==> src/rtl/fir_scie_sequencer_if.sv <==
// ============================================================================
// fir_scie_sequencer_if
// ----------------------------------------------------------------------------
// Purpose:
//   Bundles the three client streams and the SCIE datapath bus that
//   fir_scie_sequencer sits between.
// Signals:
//   cfg_valid/cfg_ready/cfg_idx/cfg_coef   coefficient-write stream
//   in_valid/in_ready/in_sample            sample stream
//   out_valid/out_ready/out_data           result stream
//   scie_valid/scie_insn/scie_rs1/scie_rs2 custom-instruction issue bus
//   scie_rd                                datapath result
// Modports:
//   slave   the sequencer's view (accepts streams, drives the datapath bus)
//   master  the environment's view (client front-end plus datapath)
// ============================================================================
interface fir_scie_sequencer_if #(
    parameter int IDX_W = 3
);
    logic             cfg_valid;
    logic             cfg_ready;
    logic [IDX_W-1:0] cfg_idx;
    logic [31:0]      cfg_coef;

    logic             in_valid;
    logic             in_ready;
    logic [31:0]      in_sample;

    logic             out_valid;
    logic             out_ready;
    logic [31:0]      out_data;

    logic             scie_valid;
    logic [31:0]      scie_insn;
    logic [31:0]      scie_rs1;
    logic [31:0]      scie_rs2;
    logic [31:0]      scie_rd;

    modport slave (
        input  cfg_valid, cfg_idx, cfg_coef,
        input  in_valid, in_sample,
        input  out_ready,
        input  scie_rd,
        output cfg_ready, in_ready,
        output out_valid, out_data,
        output scie_valid, scie_insn, scie_rs1, scie_rs2
    );

    modport master (
        output cfg_valid, cfg_idx, cfg_coef,
        output in_valid, in_sample,
        output out_ready,
        output scie_rd,
        input  cfg_ready, in_ready,
        input  out_valid, out_data,
        input  scie_valid, scie_insn, scie_rs1, scie_rs2
    );
endinterface

==> src/rtl/fir_scie_sequencer.sv <==
// ============================================================================
// fir_scie_sequencer
// ----------------------------------------------------------------------------
// Purpose:
//   Drives a pipelined SCIE FIR datapath on behalf of a streaming client.
//   Coefficient writes become a single LOAD issue; each sample becomes
//   PUSH, a bubble of PUSH_TO_READ-1 cycles, READ, and a capture of scie_rd
//   into a one-entry output register.
// Ports:
//   clock    rising-edge clock
//   reset    asynchronous, active-low
//   bus      fir_scie_sequencer_if.slave (cfg/in/out streams + SCIE bus)
//   cfg_err  sticky flag: an out-of-range cfg_idx was accepted and dropped
//   busy     FSM is not in IDLE
// ============================================================================
module fir_scie_sequencer #(
    parameter int         TAPS         = 5,
    parameter int         IDX_W        = 3,
    parameter logic [6:0] OP_LOAD      = 7'h0B,
    parameter logic [6:0] OP_PUSH      = 7'h2B,
    parameter logic [6:0] OP_READ      = 7'h5B,
    parameter int         PUSH_TO_READ = 2,
    parameter int         READ_LAT     = 1
) (
    input  logic                   clock,
    input  logic                   reset,
    fir_scie_sequencer_if.slave    bus,
    output logic                   cfg_err,
    output logic                   busy
);

    typedef enum logic [2:0] {
        IDLE,
        LOAD,
        PUSH,
        WAIT,
        READ,
        CAPT
    } state_t;

    localparam int MAX_CNT = (PUSH_TO_READ > READ_LAT) ? PUSH_TO_READ : READ_LAT;
    localparam int CNT_W   = $clog2(MAX_CNT + 1) + 1;

    state_t           state;
    state_t           state_nxt;
    logic [CNT_W-1:0] cnt;
    logic             run;
    logic             out_free;
    logic             idle_ok;
    logic             cfg_take;
    logic             in_take;
    logic             idx_ok;
    logic             wait_done;
    logic             rd_ready;
    logic             capture;

    // run keeps both ready outputs low while reset is asserted and for the
    // first cycle after release, so every output really is 0 in reset.
    always_ff @(posedge clock or negedge reset) begin
        if (!reset) begin
            run <= 1'b0;
        end else begin
            run <= 1'b1;
        end
    end

    // A new sample is only taken when the output register can absorb its
    // result, so a result is never overwritten.
    assign out_free  = ~bus.out_valid | bus.out_ready;
    assign idle_ok   = run & (state == IDLE);
    assign idx_ok    = (32'(bus.cfg_idx) < 32'(TAPS));
    assign cfg_take  = idle_ok & bus.cfg_valid;
    assign in_take   = idle_ok & ~bus.cfg_valid & bus.in_valid & out_free;
    assign wait_done = (cnt == CNT_W'(PUSH_TO_READ - 2));
    assign rd_ready  = (cnt >= CNT_W'(READ_LAT - 1));
    assign capture   = (state == CAPT) & rd_ready & out_free;

    assign bus.cfg_ready = idle_ok;
    assign bus.in_ready  = idle_ok & ~bus.cfg_valid & out_free;
    assign busy          = (state != IDLE);

    always_ff @(posedge clock or negedge reset) begin
        if (!reset) begin
            state <= IDLE;
        end else begin
            state <= state_nxt;
        end
    end

    always_comb begin
        state_nxt = state;
        case (state)
            IDLE: begin
                if (cfg_take) begin
                    if (idx_ok) begin
                        state_nxt = LOAD;
                    end
                end else if (in_take) begin
                    state_nxt = PUSH;
                end
            end
            LOAD: state_nxt = IDLE;
            PUSH: state_nxt = (PUSH_TO_READ > 1) ? WAIT : READ;
            WAIT: begin
                if (wait_done) begin
                    state_nxt = READ;
                end
            end
            READ: state_nxt = CAPT;
            CAPT: begin
                if (capture) begin
                    state_nxt = IDLE;
                end
            end
            default: state_nxt = IDLE;
        endcase
    end

    // One counter serves both the WAIT bubble and the READ latency; it
    // restarts on every state change and saturates so a long CAPT stall
    // cannot wrap it back below the latency threshold.
    always_ff @(posedge clock or negedge reset) begin
        if (!reset) begin
            cnt <= '0;
        end else if (state_nxt != state) begin
            cnt <= '0;
        end else if (cnt != '1) begin
            cnt <= cnt + CNT_W'(1);
        end
    end

    // The issue bus is registered from the next state, so scie_valid is
    // high exactly during LOAD/PUSH/READ and the operands are taken straight
    // from the stream beat being accepted at that edge.
    always_ff @(posedge clock or negedge reset) begin
        if (!reset) begin
            bus.scie_valid <= 1'b0;
            bus.scie_insn  <= '0;
            bus.scie_rs1   <= '0;
            bus.scie_rs2   <= '0;
        end else begin
            bus.scie_valid <= 1'b0;
            bus.scie_insn  <= '0;
            bus.scie_rs1   <= '0;
            bus.scie_rs2   <= '0;
            if (state_nxt == LOAD) begin
                bus.scie_valid <= 1'b1;
                bus.scie_insn  <= {25'b0, OP_LOAD};
                bus.scie_rs1   <= bus.cfg_coef;
                bus.scie_rs2   <= 32'(bus.cfg_idx);
            end else if (state_nxt == PUSH) begin
                bus.scie_valid <= 1'b1;
                bus.scie_insn  <= {25'b0, OP_PUSH};
                bus.scie_rs1   <= bus.in_sample;
            end else if (state_nxt == READ) begin
                bus.scie_valid <= 1'b1;
                bus.scie_insn  <= {25'b0, OP_READ};
            end
        end
    end

    // A capture landing in the same cycle as a consumer handshake refills
    // the register instead of letting out_valid drop.
    always_ff @(posedge clock or negedge reset) begin
        if (!reset) begin
            bus.out_valid <= 1'b0;
            bus.out_data  <= '0;
        end else if (capture) begin
            bus.out_valid <= 1'b1;
            bus.out_data  <= bus.scie_rd;
        end else if (bus.out_valid & bus.out_ready) begin
            bus.out_valid <= 1'b0;
        end
    end

    always_ff @(posedge clock or negedge reset) begin
        if (!reset) begin
            cfg_err <= 1'b0;
        end else if (cfg_take & ~idx_ok) begin
            cfg_err <= 1'b1;
        end
    end

endmodule
==> src/flat_wrapper.sv <==
// flat-port wrapper written by rule: the top's interface ports become plain ports
module fir_scie_sequencer_flat 
#(
    parameter int         TAPS         = 5,
    parameter int         IDX_W        = 3,
    parameter logic [6:0] OP_LOAD      = 7'h0B,
    parameter logic [6:0] OP_PUSH      = 7'h2B,
    parameter logic [6:0] OP_READ      = 7'h5B,
    parameter int         PUSH_TO_READ = 2,
    parameter int         READ_LAT     = 1
)
  (clock, reset, cfg_err, busy, bus_cfg_valid, bus_cfg_idx, bus_cfg_coef, bus_in_valid, bus_in_sample, bus_out_ready, bus_scie_rd, bus_cfg_ready, bus_in_ready, bus_out_valid, bus_out_data, bus_scie_valid, bus_scie_insn, bus_scie_rs1, bus_scie_rs2);
  fir_scie_sequencer_if #(.IDX_W(IDX_W)) bus_i ();
  input  logic clock;
  input  logic reset;
  output logic cfg_err;
  output logic busy;
  input wire logic [$bits(bus_i.cfg_valid)-1:0] bus_cfg_valid;
  input wire logic [$bits(bus_i.cfg_idx)-1:0] bus_cfg_idx;
  input wire logic [$bits(bus_i.cfg_coef)-1:0] bus_cfg_coef;
  input wire logic [$bits(bus_i.in_valid)-1:0] bus_in_valid;
  input wire logic [$bits(bus_i.in_sample)-1:0] bus_in_sample;
  input wire logic [$bits(bus_i.out_ready)-1:0] bus_out_ready;
  input wire logic [$bits(bus_i.scie_rd)-1:0] bus_scie_rd;
  output wire logic [$bits(bus_i.cfg_ready)-1:0] bus_cfg_ready;
  output wire logic [$bits(bus_i.in_ready)-1:0] bus_in_ready;
  output wire logic [$bits(bus_i.out_valid)-1:0] bus_out_valid;
  output wire logic [$bits(bus_i.out_data)-1:0] bus_out_data;
  output wire logic [$bits(bus_i.scie_valid)-1:0] bus_scie_valid;
  output wire logic [$bits(bus_i.scie_insn)-1:0] bus_scie_insn;
  output wire logic [$bits(bus_i.scie_rs1)-1:0] bus_scie_rs1;
  output wire logic [$bits(bus_i.scie_rs2)-1:0] bus_scie_rs2;
  assign bus_i.cfg_valid = bus_cfg_valid;
  assign bus_i.cfg_idx = bus_cfg_idx;
  assign bus_i.cfg_coef = bus_cfg_coef;
  assign bus_i.in_valid = bus_in_valid;
  assign bus_i.in_sample = bus_in_sample;
  assign bus_i.out_ready = bus_out_ready;
  assign bus_i.scie_rd = bus_scie_rd;
  assign bus_cfg_ready = bus_i.cfg_ready;
  assign bus_in_ready = bus_i.in_ready;
  assign bus_out_valid = bus_i.out_valid;
  assign bus_out_data = bus_i.out_data;
  assign bus_scie_valid = bus_i.scie_valid;
  assign bus_scie_insn = bus_i.scie_insn;
  assign bus_scie_rs1 = bus_i.scie_rs1;
  assign bus_scie_rs2 = bus_i.scie_rs2;
  fir_scie_sequencer #(.TAPS(TAPS), .IDX_W(IDX_W), .OP_LOAD(OP_LOAD), .OP_PUSH(OP_PUSH), .OP_READ(OP_READ), .PUSH_TO_READ(PUSH_TO_READ), .READ_LAT(READ_LAT)) u_core (.clock(clock), .reset(reset), .bus(bus_i), .cfg_err(cfg_err), .busy(busy));
endmodule
==> config.mk <==
export PLATFORM = asap7
export DESIGN_NAME = fir_scie_sequencer_flat
export DESIGN_NICKNAME = d
export VERILOG_FILES = /design/src/rtl/fir_scie_sequencer_if.sv /design/src/rtl/fir_scie_sequencer.sv /design/src/flat_wrapper.sv
export SDC_FILE = /design/constraint.sdc
export NUM_CORES = 1
export LEC_CHECK = 0
export BUFFER_PORTS_ARGS = -buffer_cell BUFx2_ASAP7_75t_R
export CAP_MARGIN = 20
export CORE_UTILIZATION = 40
export CORNER = TC
export DETAILED_ROUTE_END_ITERATION = 12
export HOLD_SLACK_MARGIN = 15.0
export PLACE_DENSITY = 0.71
export SLEW_MARGIN = 10
export SYNTH_ARGS = -nofsm -noshare
export SYNTH_HDL_FRONTEND = slang
export SYNTH_SLANG_ARGS = --single-unit
==> constraint.sdc <==
# times in ps, capacitances in fF
create_clock -name clock -period 400 [get_ports clock]
set_clock_uncertainty 15 [all_clocks]
set_input_delay 60 -clock clock [delete_from_list [all_inputs] [get_ports clock]]
set_output_delay 60 -clock clock [all_outputs]
set_load 0.5 [all_outputs]
# Word level (Yosys, flattened, before mapping)
# Index checks and enable logic that the tools add are counted.
# Widths: inputs -> output; s select.
# totals
ff_bits,109
out_inout_bits,134
wordCells,58
# op_classes
add_sub_neg,1
n_lt_le_gt_ge,1
n_eq_ne,9
mux,19
bitwise_logic,13
reduce_logical,5
# op_table
op,n
$mux 32,4
$mux 3,8
$pmux 3 s5,1
$and 1x1->1,9
$eq 3x2->1 const B,3
$eq 3x3->1 const B,3
$mux 7,1
$logic_not 3->1,2
$mux 1,5
$reduce_bool 2->1,2
$add 3x1->3 const B,1
$eq 3x1->1 const B,1
$lt 3x3->1 const B,1
$ne 3x3->1,1
$ne 3x3->1 const B,1
$not 1->1,3
$reduce_bool 3->1,1
$or 1x1->1,1

# Logic depth before layout (Yosys ltp)
# Gate-level depths: netlist of run 1.
# depth
word_depth,12
ltp_mapped,6

# Worst setup path before layout of run 1
# No wires, ideal clock.
# synth_path
kind,register to register
from,reg u_core.state[0]
to,reg u_core.cnt[1]
setup_ps,24.3
arrival_time_ps,243.0
required_time_ps,360.7
setup_slack_ps,117.7
stages_incl_launch_ff,7
n_path_buf,1
synth_period_minus_slack_ps,282.3
path_cell_list,DFFASRHQNx1 AND3x2 AND4x1 BUFx6f AOI211x1 XNOR2x1 AND5x1
# synth_between
elab_chain_cells,10
word_cells_on_any_way,20
# synth_rtl
element,line_no,rtl
from (decl),fir_scie_sequencer.sv:44,state_t state;
from (signal assigned),fir_scie_sequencer.sv:86,state <= state_nxt;
$logic_not 3->1,"fir_scie_sequencer.sv:70, fir_scie_sequencer.sv:92",
$and 1x1->1,fir_scie_sequencer.sv:70,assign idle_ok = run & (state == IDLE);
$and 1x1->1 (3 in a row),fir_scie_sequencer.sv:73,assign in_take = idle_ok & ~bus.cfg_valid & bus.in_valid & out_free;
$mux 3,fir_scie_sequencer.sv:98,end else if (in_take) begin
$mux 3,fir_scie_sequencer.sv:94,if (cfg_take) begin
$pmux 3 s5,fir_scie_sequencer.sv:92,case (state)
$ne 3x3->1 (*),fir_scie_sequencer.sv:125,end else if (state_nxt != state) begin
$mux 3 or $reduce_bool 2->1 (tied branches),--,
to (signal assigned),fir_scie_sequencer.sv:128,cnt <= cnt + CNT_W'(1);
to (decl),fir_scie_sequencer.sv:46,logic [CNT_W-1:0] cnt;
# Mark *: on every way between the ends. The rest lies on a longest branch, timed or not.
# A chain may end at the register's enable or synchronous reset.

# Worst setup path in the final report of run 1
# layout_path
from,reg u_core.state[0]
to,out bus_in_ready
# layout_between
elab_chain_cells,4
# layout_rtl
element,line_no,rtl
$logic_not 3->1,fir_scie_sequencer.sv:70,
$and 1x1->1,fir_scie_sequencer.sv:70,
$and 1x1->1 (2 in a row),fir_scie_sequencer.sv:79,assign bus.in_ready = idle_ok & ~bus.cfg_valid & out_free;
to (decl),flat_wrapper.sv:26,output wire logic [$bits(bus_i.in_ready)-1:0] bus_in_ready;
# No other way between the ends.

==> key figures, run 1 <==
Floorplan
  • Core area: 126 µm²
  • Die H: 13.4 µm
  • Die Area: 180 µm²
  • FP Rows: 41
  • Die W: 13.4 µm
  • IO Count: 238
  • Starting Density: 41.5%

Final layout
  • N_diodes: 0
  • Proportion of layout cells with a drive suffix above 1: 47.7%
  • Most frequent cells in the layout: 342 x BUFx2, 82 x INVx1, 80 x TIEHIx1
  • Commonest non-fill, non-tap cell in the layout: BUFx2
  • Layout area overhead: 57.0%
  • Fin area: 81.8 µm²
  • Final net count: 887
  • Non-filler instance count after layout: 870

Global route
  • Global route overflow: 0
  • Vias in the first global route: 4739
  • First-pass GRT wire length: 2.22 mm
  • Largest net degree at the start of global routing: 42
  • GRT Total Usage: 9.73%

Clock network
  • CTS tree: built
  • Clk Latency, worst-skew pair: 64 ps
  • Num CTS Buffers: 9
  • Post-CTS Setup Inserts: 0
  • Clock Tree Buf Depth: 2
  • H-tree levels: 3
  • Clock transition at path regs: 25 ps
  • CTS root buf: BUFx4
  • Clk sinks: 79

Place
  • Inst Count DP: 695
  • Place WS: 101 ps
  • IO buf count: 182
  • Placed instance area: 68.5 µm²
  • Gpl congestion: 0.571
  • Final HPWL from detailed placement: 995 µm

Job
  • Max cap viols: 0

STA
  • Fin. max-slew vios: 0
  • Fmax: 2.74 GHz
  • Tmin final: 365 ps
  • Fin worst setup slack: 35.0 ps
  • Fin Hold WS: 17.5 ps
  • Slew @ Worst Pin: 184 ps
  • Fin crit share: 91.2%
  • Number of hold violations in the final report: 0
  • Max-Slew Margin vs Limit: 42.5%
  • RSZ-0062 raised after global routing: no
  • Setup Viol. Count Final: 0
  • Setup TNS: 0 ps

Routing
  • Final WL: 1.46 mm
  • Vias: 4802
  • Via-to-Cell Ratio: 5.52
  • Drt first pass iters: 3
  • DRC: 0
  • Post-route antenna net violation count: 0
  • DR WL/cell: 1.67 µm
  • M3 routed WL: 690 µm
  • Wl on M2: 412 µm
  • M4 wire length: 192 µm
  • 1st-iter DRT viols: 114

Pwr
  • Power per cell area: 10400 mW/mm²
  • Max VDD drop: 2.65 mV
  • Static leakage: 56.6 nW

Critical path
  • CP peak stage delay: 77 ps
  • Crit. End Element: output pin
  • Slowest cell on the critical path: DFFASRHQNx1
  • Most common cell on crit path: AND3x2
  • CP max FO: 17
  • Critical Setup Path Class: reg -> out
  • Worst Path Required: 325 ps
  • Critical Path AT: 290 ps
  • Worst path cell trace: AND3x2 -> AND2x4 -> AND3x2 -> BUFx2
  • Startpoint Class: register

Yosys
  • Synth Area per Inst: 0.141 µm²
  • YS warnings: 1
  • Seq/Total Area, Yosys: 57.5%
  • Post-synthesis cell count: 369
  • Post-Syn Area: 52.1 µm²
  • Synth Register Bits: 79
  • Post-synthesis cell type count: 25

Outcome
  • Status: finished, final reports clean

Min path
  • Worst Hold Class: in -> reg
-- cells in the mapped netlist --
master	number	share of area [%]
INVx1	82	6.9
DFFASRHQNx1	79	57
BUFx2	71	9.9
AO21x1	34	5.7
AO32x1	32	7.2
NOR2x1	32	5.4
AND2x2	6	1.0
OR3x1	5	0.84
AND4x1	4	0.78
BUFx3	4	0.67
NAND2x1	3	0.50
AND3x2	2	0.39
OAI21x1	2	0.45
OR2x2	2	0.34
AND2x4	1	0.28
AND5x1	1	0.22
AOI211x1	1	0.34
BUFx6f	1	0.28
NOR2x2	1	0.28
OA211x2	1	0.22
OA21x2	1	0.20
OR4x1	1	0.20
TIEHIx1	1	0.084
TIELOx1	1	0.084
XNOR2x1	1	0.34
-- layout make-up --
class	instances	area, µm²
Inverter	82	3.59
Clock buffer	12	1.37
Timing Repair Buffer	346	25.5
Multi-Input combinational cell	130	12.8
Tie cell	135	5.90
Clock inverter	4	0.335
Fill cell	609	43.7
Sequential cell	79	29.9
Tap cell	82	2.39
-- worst max-delay path, delay by kind of cell, from the launching register on --
| family | cells | cell delay [ps] |
|---|---|---|
| buffers and inverters | 1 | 31 |
| flip-flops | 1 | 77 |
| AND/OR/NAND/NOR | 3 | 118 |
-- routing by layer --
layer | vias to the layer above | GRT usage, % | part of all wire, %
M1 | 1799 | - | -
M2 | 2390 | 18.0 | 28
M3 | 446 | 18.9 | 47
M4 | 163 | 5.04 | 13
M5 | 2 | 6.50 | 11
M6 | 2 | 0 | 0
M7 | - | 0 | 0
-- metrics by stage --
step           power [mW]  utilization (%)
2_1_floorplan       0.560                -
5_1_grt             0.884             65.2
3_3_place_gp        0.665             54.6
3_5_place_dp        0.671             54.6
6_report            0.850             65.2
4_1_cts             0.846             64.0
-- power breakdown --
group          switching [mW]  internal, mW  total, mW  leakage, nW
Clock                  0.0814        0.0662      0.148         2.07
Combinational           0.147         0.203      0.350         41.5
Sequential             0.0520         0.300      0.352         13.0
-- repair_timing --
action,4_1_cts,5_1_grt
endpoints found under the hold margin,94,21
resized for setup,0,0
hold buffers,138,21
-- final timing paths --
check / from / end / slack (ps) / depth (start not counted)
hold / removal: bus_scie_rd[17] / u_core.bus.out_data[17] / 17 / 3
hold reg to reg: u_core.cfg_err / u_core.cfg_err / 43 / 1
setup / recovery: u_core.state[0] / bus_in_ready / 35 / 4
min in group asynchronous: reset / u_core.bus.scie_rs1[10] / 21 / 2
max in group asynchronous: reset / u_core.bus.scie_rs1[4] / 222 / 3
setup reg to reg: u_core.state[0] / u_core.bus.scie_rs1[22] / 79 / 6
-- sequential cells by signal, summed over array words and instances, names as in the netlist --
name,cells
u_core.bus.scie_rs1,32
u_core.cfg_err,1
u_core.bus.out_data,32
u_core.state,3
u_core.run,1
u_core.bus.out_valid,1
u_core.cnt,3
u_core.bus.scie_rs2,3
u_core.bus.scie_insn,3
-- logic make-up (layout without fill, tap and decap cells) --
kind of cell | count (synthesis) | in the layout | synth area share [%]
buffers and inverters | 158 | 444 | 17.8
other | 2 | 135 | 0.168
and+or+nand+nor | 58 | 58 | 10.2
DFF | 79 | 79 | 57.5
xor gates and xnor gates | 1 | 1 | 0.336
AOI/OAI and AO/OA | 71 | 71 | 14.1
Power figures use the tool's default switching activity.
==> run 2: changes to the inputs <==
PLACE_DENSITY = 0.74   (was 0.71)
clock period = 310 ps   (was 400 ps; I/O delays follow)
==> run 2 against run 1 <==
Against the previous run:
- via count rose by 6.9%
- first-iteration DRC count fell by 9.6%
- critical path depth did not move
- critical path type unchanged
==> key figures, run 2 (synthesis gave the netlist of run 1 again) <==
Final layout
  • Most frequent cells in the layout: 389 x BUFx2, 82 x INVx1, 80 x TIEHIx1
  • Layout area overhead: 65.4%
  • Fillers: 598
  • N_diodes: 0
  • Non-filler instance count after layout: 923
  • Largest regs: u_core.bus.out_data x32, u_core.bus.scie_rs1 x32
  • Final Util: 68.7%
  • Proportion of layout cells with a drive suffix above 1: 51.0%
  • Multi-input gate area: 12.9 µm²
  • Commonest non-fill, non-tap cell in the layout: BUFx2
  • Fin area: 86.2 µm²
  • Seq. cell area: 29.9 µm²
  • Final net count: 940

Floorplan
  • Die H: 13.4 µm
  • Core area: 126 µm²
  • Starting Density: 41.5%
  • Die Area: 180 µm²
  • IO Count: 238
  • Die W: 13.4 µm
  • FP Rows: 41

Place
  • Place WS: 27.1 ps
  • Gpl congestion: 0.570
  • Placed instance area: 68.8 µm²
  • Inst Count DP: 697
  • IO buf count: 182
  • Final HPWL from detailed placement: 1.00 mm

Critical path
  • CP max FO: 8
  • Startpoint Class: register
  • Critical Setup Path Class: reg -> out
  • Worst Path Required: 249 ps
  • Critical Path AT: 239 ps
  • Crit. End Element: output pin

Global route
  • Global route overflow: 0
  • Largest net degree at the start of global routing: 55
  • Vias in the first global route: 4856
  • GRT Total Usage: 9.67%
  • First-pass GRT wire length: 2.23 mm

Clock network
  • Clk sinks: 79
  • Num CTS Buffers: 9
  • Clock transition at path regs: 25 ps
  • Clock Tree Buf Depth: 2
  • CTS root buf: BUFx4
  • Clk Latency, worst-skew pair: 63 ps
  • H-tree levels: 3
  • CTS tree: built

Pwr
  • Power Total: 1.15 mW
  • Max VDD drop: 4.76 mV
  • Static leakage: 61.3 nW
  • Power per cell area: 13300 mW/mm²

STA
  • Fin crit share: 97.0%
  • Fin worst setup slack: 9.20 ps
  • Max-Slew Margin vs Limit: 64.6%
  • Fin Hold WS: 19.2 ps
  • Number of hold violations in the final report: 0
  • RSZ-0062 raised after global routing: no
  • Slew @ Worst Pin: 113 ps
  • Fmax: 3.32 GHz
  • Setup Viol. Count Final: 0
  • Fin. max-slew vios: 0
  • Tmin final: 301 ps
  • Setup TNS: 0 ps

Routing
  • M4 wire length: 217 µm
  • Final WL: 1.58 mm
  • Post-route antenna net violation count: 0
  • 1st-iter DRT viols: 103
  • Via-to-Cell Ratio: 5.56
  • M3 routed WL: 795 µm
  • Vias: 5132
  • Wl on M2: 443 µm
  • Drt first pass iters: 3
  • DR WL/cell: 1.71 µm
  • DRC: 0

Min path
  • Worst Hold Class: in -> reg

Outcome
  • Status: finished, final reports clean

Job
  • Max cap viols: 0
## run 2: changes by cell type in the layout (fill, tap and decap cells not counted), sizes merged
cell	previous run	this run
BUF	358	412
INV	86	85
## run 2: what timing repair did
action / in CTS / in global routing
setup endpoints to repair: 1 / 1
gates resized for setup: 0 / 1
hold buffers: 144 / 63
hold endpoints to repair: 95 / 48
setup buffers: 2 / 1
## run 2: area by class of cell
| class | instances | share of cell area [%] |
|---|---|---|
| Tie cell | 135 | 6.85 |
| Inverter | 82 | 4.16 |
| Clock buffer | 13 | 2.01 |
| Tap cell | 82 | 2.77 |
| Sequential cell | 79 | 34.7 |
| Multi-Input combinational cell | 130 | 15.0 |
| Clock inverter | 3 | 0.271 |
| Timing Repair Buffer | 399 | 34.2 |
## run 2: worst paths after layout
check | startpoint | to | slack [ps] | cells after the start
min in group asynchronous | reset | u_core.state[1] | 30 | 5
min reg2reg | u_core.cfg_err | u_core.cfg_err | 41 | 1
min | bus_scie_rd[27] | u_core.bus.out_data[27] | 19 | 4
max reg2reg | u_core.state[0] | u_core.bus.out_data[12] | 23 | 7
max in group asynchronous | reset | u_core.bus.out_data[24] | 197 | 5
max | u_core.state[2] | bus_in_ready | 9 | 4
## run 2: worst max-delay path, stage by stage (launching register included)
cell and delay (ps):
DFFASRHQNx1 63, AND3x2 36, AND2x4 23, AND3x4 32, BUFx2 21
## run 2: metal layers
metal	global-route usage (%)	share of wire, %
M2	17.3	28
M3	20.1	50
M4	5.53	14
M5	4.87	7.8
M6	0	0
M7	0	0
## run 2: report_power, final
part           internal (mW)  leakage [nW]  switching, mW
sequential             0.387          13.0         0.0620
combinational          0.279          45.8          0.204
clock                  0.110          2.56          0.106
total                  0.776          61.3          0.372
==> run 3: changes to the inputs <==
==> constraint.sdc (replaced) <==
# times in ps, capacitances in fF
create_clock -name clock -period 310 [get_ports clock]
set_clock_uncertainty 15 [all_clocks]
set_input_delay 31 -clock clock [delete_from_list [all_inputs] [get_ports clock]]
set_output_delay 31 -clock clock [all_outputs]
set_load 0.5 [all_outputs]
==> run 3 against run 2 <==
Against the previous run:
- setup slack lost 3.5 ps
- utilization is 4.5 points higher
- first-iteration DRC count increased by 31%
- die area is the same
- largest power group unchanged
==> key figures, run 3 (synthesis gave the netlist of run 1 again) <==
Outcome
  • Status: finished, final reports clean

Clock network
  • Clock transition at path regs: 24 ps
  • H-tree levels: 3
  • Clock Tree Buf Depth: 2
  • CTS root buf: BUFx4
  • CTS tree: built
  • Clk Latency, worst-skew pair: 63 ps
  • Num CTS Buffers: 9
  • Clk sinks: 79

STA
  • Setup TNS: 0 ps
  • Fin worst setup slack: 5.67 ps
  • Fmax: 3.29 GHz
  • Number of hold violations in the final report: 0
  • Setup Viol. Count Final: 0
  • Slew @ Worst Pin: 137 ps
  • Tmin final: 304 ps
  • Fin crit share: 98.2%
  • Fin. max-slew vios: 0
  • Max-Slew Margin vs Limit: 57.3%

Routing
  • DRC: 0
  • Vias: 5521
  • Post-route antenna net violation count: 0
  • M3 routed WL: 913 µm
  • DR WL/cell: 1.80 µm
  • 1st-iter DRT viols: 135
  • M4 wire length: 227 µm
  • Final WL: 1.79 mm
  • Drt first pass iters: 4
  • Via-to-Cell Ratio: 5.54
  • Wl on M2: 487 µm

Critical path
  • Worst reg2reg setup slack: 6 ps
  • Critical Setup Path Class: reg -> reg
  • Startpoint Class: register
  • R2r startpoint: u_core.state[1]
  • Crit. End Element: register
  • Critical Path AT: 348 ps
  • Worst R2R End: u_core.bus.out_data[17]
  • Reg2Reg Depth: 8
  • Worst Path Required: 354 ps
  • CP max FO: 24

Floorplan
  • Core area: 126 µm²
  • Die Area: 180 µm²
  • IO Count: 238
  • Die W: 13.4 µm
  • FP Rows: 41
  • Starting Density: 41.5%
  • Die H: 13.4 µm

Place
  • Inst Count DP: 697
  • Gpl congestion: 0.564
  • Place WS: 27.8 ps
  • Final HPWL from detailed placement: 988 µm
  • IO buf count: 182

Final layout
  • N_diodes: 0
  • Final Util: 73.1%
  • Largest regs: u_core.bus.out_data x32, u_core.bus.scie_rs1 x32
  • Final net count: 1013
  • Commonest non-fill, non-tap cell in the layout: BUFx2
  • Layout area overhead: 76.1%
  • Proportion of layout cells with a drive suffix above 1: 54.9%
  • Seq. cell area: 29.9 µm²
  • Non-filler instance count after layout: 996
  • Most frequent cells in the layout: 459 x BUFx2, 82 x INVx1, 80 x TIEHIx1
  • Fillers: 537
  • Multi-input gate area: 12.8 µm²

Global route
  • Largest net degree at the start of global routing: 53
  • Global route overflow: 0
  • GRT Total Usage: 10.1%
  • Vias in the first global route: 4903
  • First-pass GRT wire length: 2.30 mm

Min path
  • Hold path endpoint: u_core.cfg_err
  • Worst Hold Class: in -> reg
  • Hold path cells: 6
  • Origin of the worst min-delay path: bus_cfg_idx[2]

Job
  • Max cap viols: 0

Pwr
  • Power Total: 1.23 mW
  • Power per cell area: 13400 mW/mm²
  • Static leakage: 67.6 nW
  • Max VDD drop: 4.33 mV
-- run 3: cell count changes in the layout (fill, tap and decap cells not counted), sizes merged --
cell / before / now
INV: 85 / 83
BUF: 412 / 487
-- run 3: worst max path at each step --
stage / slack (ps) / startpoint / to / cells past startpoint
final: 6 / u_core.state[1] / u_core.bus.out_data[17] / 8
after global routing: -2 / u_core.state[2] / bus_in_ready / 5
after CTS: 0.07 / u_core.state[1] / bus_in_ready / 5
after detailed placement: 28 / u_core.state[0] / u_core.bus.scie_rs1[18] / 4
after global placement: 34 / u_core.state[0] / u_core.bus.scie_rs1[18] / 4
after floorplan: 28 / u_core.state[0] / u_core.cnt[1] / 6
-- run 3: metrics by stage --
| step | hold slack [ps] | instance area (µm²) |
|---|---|---|
| floorplan | -5.16 | 57.9 |
| global placement | 39.3 | 68.9 |
| detailed placement | 39.5 | 68.9 |
| CTS | -30.7 | 81.9 |
| global route | 17.0 | 91.8 |
| finish | 20.8 | 91.8 |
-- run 3: area by class of cell --
cell class	count	share of cell area, %
Clock buffer	15	2.18
Clock inverter	1	0.0794
Inverter	82	3.91
Multi-Input combinational cell	130	14.0
Sequential cell	79	32.6
Tap cell	82	2.60
Tie cell	135	6.43
Timing Repair Buffer	472	38.2
-- run 3: power breakdown --
group | switching [mW] | internal (mW) | total, mW | leakage, nW
Clock | 0.101 | 0.120 | 0.222 | 2.65
Combinational | 0.226 | 0.329 | 0.555 | 52.0
Sequential | 0.0628 | 0.388 | 0.450 | 13.0
Total | 0.390 | 0.837 | 1.23 | 67.6
-- run 3: routing by layer --
| metal | GRT usage (%) | vias up | share of wire (%) |
|---|---|---|---|
| M4 | 5.53 | 157 | 13 |
| M7 | 0 | - | 0 |
| M3 | 21.1 | 545 | 51 |
| M1 | - | 2050 | - |
| M6 | 0 | 0 | 0 |
| M5 | 5.66 | 0 | 9.2 |
| M2 | 17.8 | 2769 | 27 |
-- run 3: timing repair --
item | 4_1_cts | 5_1_grt
setup buffers | 3 | 2
pin swaps | 0 | 1
setup endpoints to repair | 1 | 1
hold buffers | 144 | 133
endpoints found under the hold margin | 100 | 84
gates cloned | 1 | 0
resized for setup | 1 | 0
-- run 3: critical path, stage by stage (launching register included) --
cell         delay [ps]
DFFASRHQNx1          63
BUFx3                23
INVx1                10
OR3x1                43
NOR2x2               37
BUFx6f               40
NOR2x1               16
AO21x1               23
BUFx2                18
